`src/rtl/arb_requester.sv`:
```
// arb_requester: requester-side agent for one port of a 3-way fixed-priority
// grant arbiter. It accepts a job of N beats, holds req until the last beat has
// been granted, and counts preemptions (XFER->HOLD) in a saturating counter.
// Optional feature macro: ARB_REQ_TIMEOUT_EN. It abandons a job after WAIT_MAX
// consecutive ungranted REQ/HOLD cycles.
module arb_requester #(
  parameter int LEN_W    = 4,
  parameter int WAIT_MAX = 16,
  parameter int PCNT_W   = 8
) (
  input  logic              clk,
  input  logic              rst_n,
  input  logic              job_valid,
  input  logic [LEN_W-1:0]  job_len,
  output logic              job_ready,
  output logic              req,
  input  logic              gnt,
  output logic              beat,
  output logic              done,
  output logic              timeout,
  output logic [PCNT_W-1:0] preempt_cnt
);

  typedef enum logic [2:0] {
    S_IDLE,
    S_REQ,
    S_XFER,
    S_HOLD,
    S_DONE
`ifdef ARB_REQ_TIMEOUT_EN
    , S_TOUT
`endif
  } state_e;

  state_e             state_q, state_d;
  logic [LEN_W-1:0]   rem_q, rem_d;
  logic [PCNT_W-1:0]  pcnt_q, pcnt_d;

`ifdef ARB_REQ_TIMEOUT_EN
  localparam int WAIT_W = (WAIT_MAX > 1) ? $clog2(WAIT_MAX) : 1;
  logic [WAIT_W-1:0]  wait_q, wait_d;
`endif

  // Decoded outputs: req is only visible in the three requesting states.
  assign job_ready   = (state_q == S_IDLE);
  assign req         = (state_q == S_REQ) || (state_q == S_XFER) || (state_q == S_HOLD);
  assign beat        = req & gnt;
  assign done        = (state_q == S_DONE);
  assign preempt_cnt = pcnt_q;
`ifdef ARB_REQ_TIMEOUT_EN
  assign timeout     = (state_q == S_TOUT);
`else
  assign timeout     = 1'b0;
`endif

  // Next-state logic: job acceptance, beat consumption, preemption and timeout.
  always_comb begin
    state_d = state_q;
    rem_d   = rem_q;
    pcnt_d  = pcnt_q;
`ifdef ARB_REQ_TIMEOUT_EN
    wait_d  = wait_q;
`endif
    case (state_q)
      S_IDLE: begin
        if (job_valid) begin
          rem_d   = job_len;
          state_d = (job_len == '0) ? S_DONE : S_REQ;
`ifdef ARB_REQ_TIMEOUT_EN
          wait_d  = '0;
`endif
        end
      end
      S_REQ, S_HOLD: begin
        if (gnt) begin
          rem_d   = (rem_q != '0) ? rem_q - LEN_W'(1) : '0;
          state_d = (rem_q == LEN_W'(1)) ? S_DONE : S_XFER;
`ifdef ARB_REQ_TIMEOUT_EN
          wait_d  = '0;
`endif
        end
`ifdef ARB_REQ_TIMEOUT_EN
        // A beat in the same cycle wins over the timeout.
        else if (wait_q == WAIT_W'(WAIT_MAX - 1)) begin
          state_d = S_TOUT;
        end else begin
          wait_d = wait_q + WAIT_W'(1);
        end
`endif
      end
      S_XFER: begin
        if (gnt) begin
          rem_d   = (rem_q != '0) ? rem_q - LEN_W'(1) : '0;
          state_d = (rem_q == LEN_W'(1)) ? S_DONE : S_XFER;
`ifdef ARB_REQ_TIMEOUT_EN
          wait_d  = '0;
`endif
        end else begin
          state_d = S_HOLD;
          if (pcnt_q != '1) pcnt_d = pcnt_q + PCNT_W'(1);
        end
      end
      S_DONE: begin
        state_d = S_IDLE;
      end
`ifdef ARB_REQ_TIMEOUT_EN
      S_TOUT: begin
        state_d = S_IDLE;
        rem_d   = '0;
        wait_d  = '0;
      end
`endif
      default: begin
        state_d = S_IDLE;
      end
    endcase
  end

  // State register with synchronous active-low reset; a reset drops the job.
  always_ff @(posedge clk) begin
    if (!rst_n) begin
      state_q <= S_IDLE;
      rem_q   <= '0;
      pcnt_q  <= '0;
`ifdef ARB_REQ_TIMEOUT_EN
      wait_q  <= '0;
`endif
    end else begin
      state_q <= state_d;
      rem_q   <= rem_d;
      pcnt_q  <= pcnt_d;
`ifdef ARB_REQ_TIMEOUT_EN
      wait_q  <= wait_d;
`endif
    end
  end

endmodule

```
`config.mk`:
```
export PLATFORM = asap7
export DESIGN_NAME = arb_requester
export DESIGN_NICKNAME = d
export VERILOG_FILES = /design/src/rtl/arb_requester.sv
export SDC_FILE = /design/constraint.sdc
export NUM_CORES = 1
export LEC_CHECK = 0
export BUFFER_PORTS_ARGS = -buffer_cell BUFx2_ASAP7_75t_R
export CAP_MARGIN = 10
export CORE_UTILIZATION = 40
export CORNER = TC
export DETAILED_ROUTE_END_ITERATION = 10
export GPL_TIMING_DRIVEN = 0
export PLACE_DENSITY = 0.7
export SETUP_SLACK_MARGIN = 30.0
export SLEW_MARGIN = 20
export SYNTH_ARGS = -nofsm -noshare
export SYNTH_HDL_FRONTEND = slang
export SYNTH_SLANG_ARGS = --single-unit
```
`constraint.sdc`:
```
# times in ps, capacitances in fF
create_clock -name clk -period 440 [get_ports clk]
set_input_delay 88 -clock clk [delete_from_list [all_inputs] [get_ports clk]]
set_output_delay 88 -clock clk [all_outputs]
set_load 1 [all_outputs]
```
==> flow_summary.ini, run 1 <==
[status]
run_status = complete, no violations

[routing]
drt_iter0_drc = 46
wirelength_um = 247
vias_per_cell = 6.20
drt_first_pass_iters = 3
post_drt_wl_per_cell_um = 1.43
ant_nets = 0
drc = 0
dr_total_vias = 1072

[setup_path]
cp.arrival_ps = 236
ff2ff_path_depth = 5
setup.worst_path.start = state_q[1]$_SDFFE_PN0P_
worst_setup_path_start_kind = register
critical_path.endpoint_type = primary output
reg2reg_setup_slack_ps = 174
reg2reg_from = preempt_cnt[1]$_SDFFE_PN0P_
worstPathRequired_ps = 352
timing.critical_path.fanout_max = 8
worstSetupEndpoint = job_ready
worst_r2r_endpoint = preempt_cnt[5]$_SDFFE_PN0P_
timing_worst_setup_path_type = reg2out

[cells_and_area]
fin_area_sq_um = 15.9
finalCoreUtilization = 0.525
n_antenna_cell = 0
area_growth_pct = 23.0
mostFrequentLayoutCell = BUFx2_ASAP7_75t_R
final_cell_count_no_fill = 173
layout-drive-gt1-share = 0.383
count_of_nets_after_finishing = 142
area_occupied_by_multi_input_gates_sq_um = 7.30
number_of_filler_instances_in_the_final_layout = 170
area.sequential_sq_um = 4.37
most-common-layout-cells = BUFx2_ASAP7_75t_R, INVx1_ASAP7_75t_R, DFFHQNx1_ASAP7_75t_R

[clocking]
clock_tree_from_tritoncts = done
total_cts_buffers = 3
worst_skew_pair.late_latency_ps = 44
clock_tree.buffer_depth = 2
post-cts-setup-buffers = 0
clock_sinks = 15
worst_setup_hold_path_clk_slew_ps = 29
clock_tree.root_cell = BUFx2_ASAP7_75t_R
cts_htree_levels = 1
post_cts.resized_instances = 0
cts-hold-fix-buffers = 0

[timing]
hold_viol_final = 0
timing.final.ws_setup_ps = 116
worst_slew_margin = 0.814
worst_slew_pin_slew_ps = 59.5
setup_violation_total_in_the_final_timing_report = 0
period_needed_ps = 324
timing.final.max_slew_violations = 0
final.setup.tns_ps = 0
clock-skew-final_ps = 3.09
min_period_over_period = 0.735
max_freq_ghz = 3.09
grt_setup_unrepaired = false

[hold_path]
holdCritStartpoint = preempt_cnt[3]$_SDFFE_PN0P_
worstHoldPathType = reg2reg

[power_and_ir_drop]
power.density_cell_area_nw_per_um2 = 8940
peakVddDrop_uv = 3480
power.static_leakage_uw = 0.0139

[synthesis]
yosys.cell_types.count = 27
post_synth_main_area_contributors = DFFHQNx1_ASAP7_75t_R, INVx1_ASAP7_75t_R, NOR2x1_ASAP7_75t_R, OA21x2_ASAP7_75t_R, OA211x2_ASAP7_75t_R
post_synth.cell_area_avg_sq_um = 0.118
synth_top_cell_area_share = 0.338
yosysTopAreaCell = DFFHQNx1_ASAP7_75t_R
synth_nets = 118
number_of_instances_in_the_synthesized_netlist = 110
synth_seq_area_share = 0.338
synthesis.area_sq_um = 12.9
ys_seq_elements = 15
ys.warnings.count = 1

[global_routing]
grt_start_max_net_pins = 11
grt_remaining_overflow = 0
track_usage = 0.0552
grt_pass1_wl_um = 425
first_global_vias = 1028

[place]
placed_cell_area_sq_um = 15.5
routabilityCongestion = 0.485
inst_count_dp = 169
dp_hpwl_um = 198
pre_cts_ws_ps = 170
place.port_buffers = 19

[floorplanning]
top_level_ports = 21
core-area_sq_um = 30.3
std_cell_rows = 20
die_x_um = 7.69
die_h_um = 7.69
floorplan.die_area_sq_um = 59.1
initial_core_util = 0.427

[job]
max_cap_violations = 0
[registers in the layout, summed over array words and instances, names as in the netlist]
name	flops
preempt_cnt	8
rem_q	4
state_q	3
[how the worst min path moves through the flow]
stage	end	slack [ps]	cells after the start
after floorplan	preempt_cnt[3]$_SDFFE_PN0P_	60	1
after global placement	preempt_cnt[3]$_SDFFE_PN0P_	62	1
after detailed placement	preempt_cnt[3]$_SDFFE_PN0P_	63	1
after CTS	preempt_cnt[3]$_SDFFE_PN0P_	62	1
after global routing	preempt_cnt[3]$_SDFFE_PN0P_	66	1
final	preempt_cnt[3]$_SDFFE_PN0P_	62	1
[through the flow]
stage / power [uW] / hold slack [ps]
6_report: 142 / 61.8
5_1_grt: 146 / 65.9
4_1_cts: 142 / 62.5
3_5_place_dp: 113 / 62.9
3_3_place_gp: 113 / 62.4
2_1_floorplan: 103 / 59.9
[cell type report]
cell class              count  area share
multi-input cells          71       0.459
repair buffers             19      0.0870
plain buffers               4      0.0229
tie cells                   1     0.00275
clock buffers               4      0.0266
flip-flops and latches     15       0.275
inverters                  19      0.0540
well taps                  40      0.0733
[power by group]
group          internal, uW  switching, uW  leakage [uW]  total, uW
sequential             49.8           7.40       0.00332       57.2
clock                  16.5           13.7      0.000512       30.2
combinational          26.7           28.1        0.0101       54.9
[Yosys cell counts]
| cell type | n |
|---|---|
| INVx1_ASAP7_75t_R | 18 |
| DFFHQNx1_ASAP7_75t_R | 15 |
| NOR2x1_ASAP7_75t_R | 9 |
| OA21x2_ASAP7_75t_R | 7 |
| OA211x2_ASAP7_75t_R | 6 |
| AO32x1_ASAP7_75t_R | 5 |
| OR3x1_ASAP7_75t_R | 5 |
| OR4x1_ASAP7_75t_R | 5 |
| AND2x2_ASAP7_75t_R | 4 |
| AND3x1_ASAP7_75t_R | 4 |
| AND4x1_ASAP7_75t_R | 4 |
| OAI21x1_ASAP7_75t_R | 4 |
| AO21x1_ASAP7_75t_R | 3 |
| BUFx2_ASAP7_75t_R | 3 |
| NAND2x1_ASAP7_75t_R | 3 |
| AND3x2_ASAP7_75t_R | 2 |
| OR2x2_ASAP7_75t_R | 2 |
| OR5x1_ASAP7_75t_R | 2 |
| AO221x1_ASAP7_75t_R | 1 |
| AOI211x1_ASAP7_75t_R | 1 |
| AOI21x1_ASAP7_75t_R | 1 |
| BUFx6f_ASAP7_75t_R | 1 |
| INVx3_ASAP7_75t_R | 1 |
| NOR3x1_ASAP7_75t_R | 1 |
| OA33x2_ASAP7_75t_R | 1 |
| OR4x2_ASAP7_75t_R | 1 |
| TIELOx1_ASAP7_75t_R | 1 |
[kinds of logic (layout without fill, tap and decap cells)]
group,after synthesis,in the layout,synth area share
AO/OA/AOI/OAI,29,29,0.256
buffers and inverters,23,46,0.0946
other,1,1,0.00338
AND/OR/NAND/NOR,42,42,0.309
flip-flops,15,15,0.338
[routing by layer]
layer,track usage,vias up,wire length (um)
M1,-,439,-
M2,0.126,546,97
M3,0.0974,74,111
M4,0.0261,13,30
M5,0.0224,0,8
M6,0,0,0
M7,0,-,0
[critical path, stage by stage, from the launching register on]
cell and delay (ps):
DFFHQNx1_ASAP7_75t_R 73, NAND2x1_ASAP7_75t_R 39, OR2x2_ASAP7_75t_R 39, INVx3_ASAP7_75t_R 17
BUFx2_ASAP7_75t_R 23
Power figures use the tool's default switching activity.
==> run 2, diff against run 1 <==
- ABC_AREA: not set -> 1
- PLACE_DENSITY: 0.7 -> 0.71
- clock period: 440 -> 280 ps (I/O delays scaled with it)
==> run 2 against run 1 <==
Against the previous run:
- clock power rose by 58%
- routed wire length rose by 6.9%
- first-iteration DRC count fell by 78%
- clock-buffer cell count did not move
==> flow_summary.ini, run 2 <==
[floorplanning]
core-area_sq_um = 38.9
top_level_ports = 21
std_cell_rows = 23
die_h_um = 8.29
die_x_um = 8.29
floorplan.die_area_sq_um = 68.7
initial_core_util = 0.407

[setup_path]
ff2ff_path_depth = 8
cp.arrival_ps = 191
reg2reg_setup_slack_ps = 42
timing.critical_path.fanout_max = 3
worst_setup_path_start_kind = register
critical_path.endpoint_type = primary output
crit_path_top_delay_cell = DFFHQNx1_ASAP7_75t_R
worst_path_dominant_cell_family = flip-flops
worst_r2r_endpoint = preempt_cnt[5]$_SDFFE_PN0P_
reg2reg_from = state_q[2]$_SDFFE_PN0P_
path_buf_inv = 2
worstPathCellList = NAND2x2 -> BUFx3 -> NOR2x2 -> BUFx2
worstPathRequired_ps = 224
slowest_cell_delay_on_critical_path_ps = 68
timing_worst_setup_path_type = reg2out
worstSetupEndpoint = job_ready
worstSetupPathDepth = 4
setup.worst_path.start = state_q[1]$_SDFFE_PN0P_

[synthesis]
ys_seq_elements = 15
synth_nets = 143
async_reset_ff_frac = 0
synth_most_common_cell = INVx1_ASAP7_75t_R
synthesis.area_sq_um = 15.8
synth-main-ff-cell = DFFHQNx1_ASAP7_75t_R
yosysTopAreaCell = DFFHQNx1_ASAP7_75t_R
post_synth.cell_area_avg_sq_um = 0.117
most_common_library_cells_after_synthesis = INVx1_ASAP7_75t_R, NOR2x1_ASAP7_75t_R, DFFHQNx1_ASAP7_75t_R
synth_top_cell_area_share = 0.276
synth_seq_area_share = 0.276
post_synth_main_area_contributors = DFFHQNx1_ASAP7_75t_R, AOI21x1_ASAP7_75t_R, NOR2x1_ASAP7_75t_R, NAND2x1_ASAP7_75t_R, NOR2x2_ASAP7_75t_R
number_of_instances_in_the_synthesized_netlist = 135
ys.warnings.count = 1
yosys.cell_types.count = 24

[place]
dp_hpwl_um = 218
routabilityCongestion = 0.489
pre_cts_ws_ps = 45.1
place.port_buffers = 18
inst_count_dp = 199

[global_routing]
grt_start_max_net_pins = 10
grt_pass1_wl_um = 465
first_global_vias = 1096
track_usage = 0.0531
grt_remaining_overflow = 0

[timing]
max_freq_ghz = 4.05
worst_slew_pin_slew_ps = 59.4
timing.final.ws_setup_ps = 32.8
period_needed_ps = 247
timing.final.max_slew_violations = 0
worst_slew_margin = 0.814
clock-skew-final_ps = 4.63
setup_violation_total_in_the_final_timing_report = 0
fin_hold_ws_ps = 41.4
hold_viol_final = 0
final.setup.tns_ps = 0
grt_setup_unrepaired = true
min_period_over_period = 0.883

[clocking]
total_cts_buffers = 3
worst_setup_hold_path_clk_slew_ps = 31
worst_skew_pair.late_latency_ps = 45
clock_tree_from_tritoncts = done
clock_sinks = 15
cts-hold-fix-buffers = 0
clock_tree.root_cell = BUFx2_ASAP7_75t_R
clock_tree.buffer_depth = 2
cts_htree_levels = 1

[power_and_ir_drop]
peakVddDrop_uv = 4510
power.density_cell_area_nw_per_um2 = 19400
total_power_uw = 380
power.static_leakage_uw = 0.0161

[status]
run_status = complete, no violations

[routing]
dr_total_vias = 1135
drt_iter0_drc = 10
ant_nets = 0
wirelength_um = 264
drt_first_pass_iters = 2
drc = 0
vias_per_cell = 5.38
post_drt_wl_per_cell_um = 1.25

[cells_and_area]
n_antenna_cell = 0
area_growth_pct = 24.0
count_of_nets_after_finishing = 174
most-common-layout-cells = BUFx2_ASAP7_75t_R, INVx1_ASAP7_75t_R, NOR2x1_ASAP7_75t_R
layout-drive-gt1-share = 0.406
max_ffs_per_register = 8
mostFrequentLayoutCell = BUFx2_ASAP7_75t_R
number_of_filler_instances_in_the_final_layout = 226
final_cell_count_no_fill = 211

[job]
max_cap_violations = 0

[hold_path]
worstHoldPathType = in2reg
-- run 2: changes by cell type after synthesis, moves of 5 or more --
cell,before,now
AO32x1_ASAP7_75t_R,5,0
NOR2x2_ASAP7_75t_R,0,7
OA211x2_ASAP7_75t_R,6,0
INVx2_ASAP7_75t_R,0,7
NOR2x1_ASAP7_75t_R,9,17
AOI21x1_ASAP7_75t_R,1,13
NAND2x1_ASAP7_75t_R,3,13
-- run 2: kinds of logic (layout without fill, tap and decap cells) --
family | after synthesis | in the layout | share of synthesized area
AOI/OAI and AO/OA | 30 | 30 | 0.210
buffers and inverters | 27 | 57 | 0.0847
DFF | 15 | 15 | 0.276
other | 1 | 1 | 0.00276
xor gates and xnor gates | 2 | 2 | 0.0203
and+or+nand+nor | 60 | 60 | 0.406
-- run 2: how the worst min path moves through the flow --
| stage | slack (ps) | cells after the start | to | startpoint |
|---|---|---|---|---|
| after global placement | 57 | 1 | preempt_cnt[7]$_SDFFE_PN0P_ | preempt_cnt[7]$_SDFFE_PN0P_ |
| after CTS | 40 | 3 | state_q[1]$_SDFFE_PN0P_ | rst_n |
| final | 41 | 3 | preempt_cnt[1]$_SDFFE_PN0P_ | rst_n |
| after floorplan | 55 | 1 | preempt_cnt[7]$_SDFFE_PN0P_ | preempt_cnt[7]$_SDFFE_PN0P_ |
| after global routing | 41 | 3 | state_q[1]$_SDFFE_PN0P_ | rst_n |
| after detailed placement | 58 | 1 | preempt_cnt[7]$_SDFFE_PN0P_ | preempt_cnt[7]$_SDFFE_PN0P_ |
-- run 2: per-layer routing --
layer,routed length (um),part of all wire,vias up,global-route usage
M2,104,0.39,603,0.110
M4,22,0.083,10,0.0238
M7,0,0,-,0
M1,-,-,480,-
M6,0,0,0,0
M5,7,0.027,0,0.0186
M3,130,0.49,42,0.107
-- run 2: layout make-up --
cell class / count / area, sq um / area share
tie: 1 / 0.0437 / 0.00223
multi-input combinational: 92 / 10.1 / 0.513
timing repair buffer: 26 / 2.01 / 0.102
sequential: 15 / 4.39 / 0.223
clock buffer: 4 / 0.423 / 0.0215
inverter: 25 / 1.21 / 0.0616
tap: 46 / 1.34 / 0.0683
buffer: 2 / 0.146 / 0.00742
-- run 2: worst reg2reg max path, stage by stage, from the launching register on --
cell	delay, ps
DFFHQNx2_ASAP7_75t_R	77
BUFx3_ASAP7_75t_R	26
AND2x4_ASAP7_75t_R	21
NAND2x2_ASAP7_75t_R	10
INVx2_ASAP7_75t_R	17
OAI21x1_ASAP7_75t_R	26
INVx2_ASAP7_75t_R	23
AOI21x1_ASAP7_75t_R	14
NOR2x1_ASAP7_75t_R	11
-- run 2: power breakdown --
group | internal [uW] | switching, uW
registers | 86.4 | 15.2
clock network | 26.0 | 21.8
logic | 100 | 130
total | 213 | 167
-- run 2: repair_timing --
action	CTS	global route
pin swaps	1	2
cloned	0	0
gates resized for setup	1	1
setup buffers	7	1
setup endpoints to repair	4	4
-- run 2: through the flow --
stage	area [sq um]	util
2_1_floorplan	15.8	-
4_1_cts	19.5	0.502
5_1_grt	19.6	0.505
6_report	19.6	0.505
3_5_place_dp	18.5	0.475
3_3_place_gp	18.5	0.475
==> run 3, diff against run 2 <==
- ABC_AREA: 1 -> not set
- PLACE_DENSITY: 0.71 -> 0.72
==> run 3 against run 2 <==
Against the previous run:
- clock power down 28%
- global-route usage up 0.46 points
- critical path type unchanged
- largest power group unchanged
- routed wire length up 3.0%
==> flow_summary.ini, run 3 (synthesis gave the netlist of run 1 again) <==
[setup_path]
ff2ff_path_depth = 5
timing.critical_path.fanout_max = 6
setup.worst_path.start = state_q[2]$_SDFFE_PN0P_
timing_worst_setup_path_type = reg2out
cp.arrival_ps = 191
critical_path.endpoint_type = primary output
reg2reg_from = preempt_cnt[3]$_SDFFE_PN0P_
worstPathRequired_ps = 224
reg2reg_setup_slack_ps = 37
worst_r2r_endpoint = preempt_cnt[5]$_SDFFE_PN0P_
worst_setup_path_start_kind = register
worstSetupEndpoint = beat

[cells_and_area]
max_ffs_per_register = 8
count_of_nets_after_finishing = 155
fin_area_sq_um = 17.4
final_cell_count_no_fill = 186
area_growth_pct = 34.5
mostFrequentLayoutCell = BUFx2_ASAP7_75t_R
layout-drive-gt1-share = 0.459
most-common-layout-cells = BUFx2_ASAP7_75t_R, INVx1_ASAP7_75t_R, DFFHQNx1_ASAP7_75t_R
n_antenna_cell = 0
number_of_filler_instances_in_the_final_layout = 155

[global_routing]
track_usage = 0.0577
first_global_vias = 1066
grt_pass1_wl_um = 442
grt_remaining_overflow = 0
grt_start_max_net_pins = 11

[place]
routabilityCongestion = 0.502
dp_hpwl_um = 194
pre_cts_ws_ps = 21.5
inst_count_dp = 169
placed_cell_area_sq_um = 15.5
place.port_buffers = 19

[floorplanning]
initial_core_util = 0.427
die_h_um = 7.69
top_level_ports = 21
std_cell_rows = 20
floorplan.die_area_sq_um = 59.1
die_x_um = 7.69
core-area_sq_um = 30.3

[routing]
drt_iter0_drc = 47
dr_total_vias = 1152
drc = 0
vias_per_cell = 6.19
post_drt_wl_per_cell_um = 1.46
wirelength_um = 272
ant_nets = 0
drt_first_pass_iters = 2

[timing]
hold_viol_final = 0
setup_violation_total_in_the_final_timing_report = 0
fin_hold_ws_ps = 44.3
timing.final.ws_setup_ps = 33.1
timing.final.max_slew_violations = 0
period_needed_ps = 247
clock-skew-final_ps = 3.34
max_freq_ghz = 4.05
worst_slew_pin_slew_ps = 57.1
grt_setup_unrepaired = true
min_period_over_period = 0.882
worst_slew_margin = 0.822
final.setup.tns_ps = 0

[status]
run_status = complete, no violations

[clocking]
worst_setup_hold_path_clk_slew_ps = 28
clock_tree.buffer_depth = 2
total_cts_buffers = 3
clock_tree.root_cell = BUFx2_ASAP7_75t_R
worst_skew_pair.late_latency_ps = 43
clock_sinks = 15
cts_htree_levels = 1
clock_tree_from_tritoncts = done
cts-hold-fix-buffers = 0

[hold_path]
holdCritStartpoint = job_len[3]
worstHoldPathType = in2reg

[power_and_ir_drop]
power.density_cell_area_nw_per_um2 = 14200
peakVddDrop_uv = 8150
power.static_leakage_uw = 0.0164

[job]
max_cap_violations = 0
run 3: report_power, final:
| part | total [uW] | internal (uW) | switching (uW) |
|---|---|---|---|
| sequential | 88.4 | 78.6 | 9.80 |
| clock | 34.4 | 14.6 | 19.9 |
| combinational | 125 | 68.9 | 55.8 |
run 3: routing by layer:
metal	vias up	track usage	part of all wire	wire length (um)
M1	465	-	-	-
M2	581	0.130	0.37	100
M3	90	0.107	0.46	126
M4	16	0.0177	0.11	31
M5	0	0.0281	0.048	13
M6	0	0	0	0
M7	-	0	0	0
run 3: final cells by class:
class                           count  area [sq um]  share of cell area
Timing Repair Buffer               32          2.67               0.153
Clock buffer                        4         0.292              0.0168
Inverter                           19         0.919              0.0528
Tap cell                           40          1.17              0.0670
Multi-Input combinational cell     71          7.57               0.435
Tie cell                            1        0.0437             0.00251
Buffer                              4         0.365              0.0209
Sequential cell                    15          4.39               0.252
run 3: per-stage QoR:
stage	power [uW]	util
global placement	177	0.511
finish	248	0.574
global route	255	0.574
CTS	229	0.549
floorplan	161	-
detailed placement	178	0.511
run 3: critical path, cell delays in order, from the launching register on:
cell and delay (ps):
DFFHQNx1_ASAP7_75t_R 61, BUFx3_ASAP7_75t_R 30, AND2x4_ASAP7_75t_R 23, AND2x4_ASAP7_75t_R 18, BUFx6f_ASAP7_75t_R 15
run 3: worst min-delay path by stage:
| stage | endpoint | slack, ps | depth (start not counted) |
|---|---|---|---|
| 4_1_cts | rem_q[3]$_SDFFE_PN0P_ | 43 | 3 |
| 3_3_place_gp | preempt_cnt[3]$_SDFFE_PN0P_ | 62 | 1 |
| 2_1_floorplan | preempt_cnt[3]$_SDFFE_PN0P_ | 60 | 1 |
| 3_5_place_dp | preempt_cnt[3]$_SDFFE_PN0P_ | 63 | 1 |
| 6_report | rem_q[3]$_SDFFE_PN0P_ | 44 | 3 |
| 5_1_grt | rem_q[3]$_SDFFE_PN0P_ | 44 | 3 |
run 3: what timing repair did:
action                     4_1_cts  5_1_grt
setup buffers                    8        5
gates resized for setup          3       11
pin swaps                        1        2
setup endpoints to repair       10        2
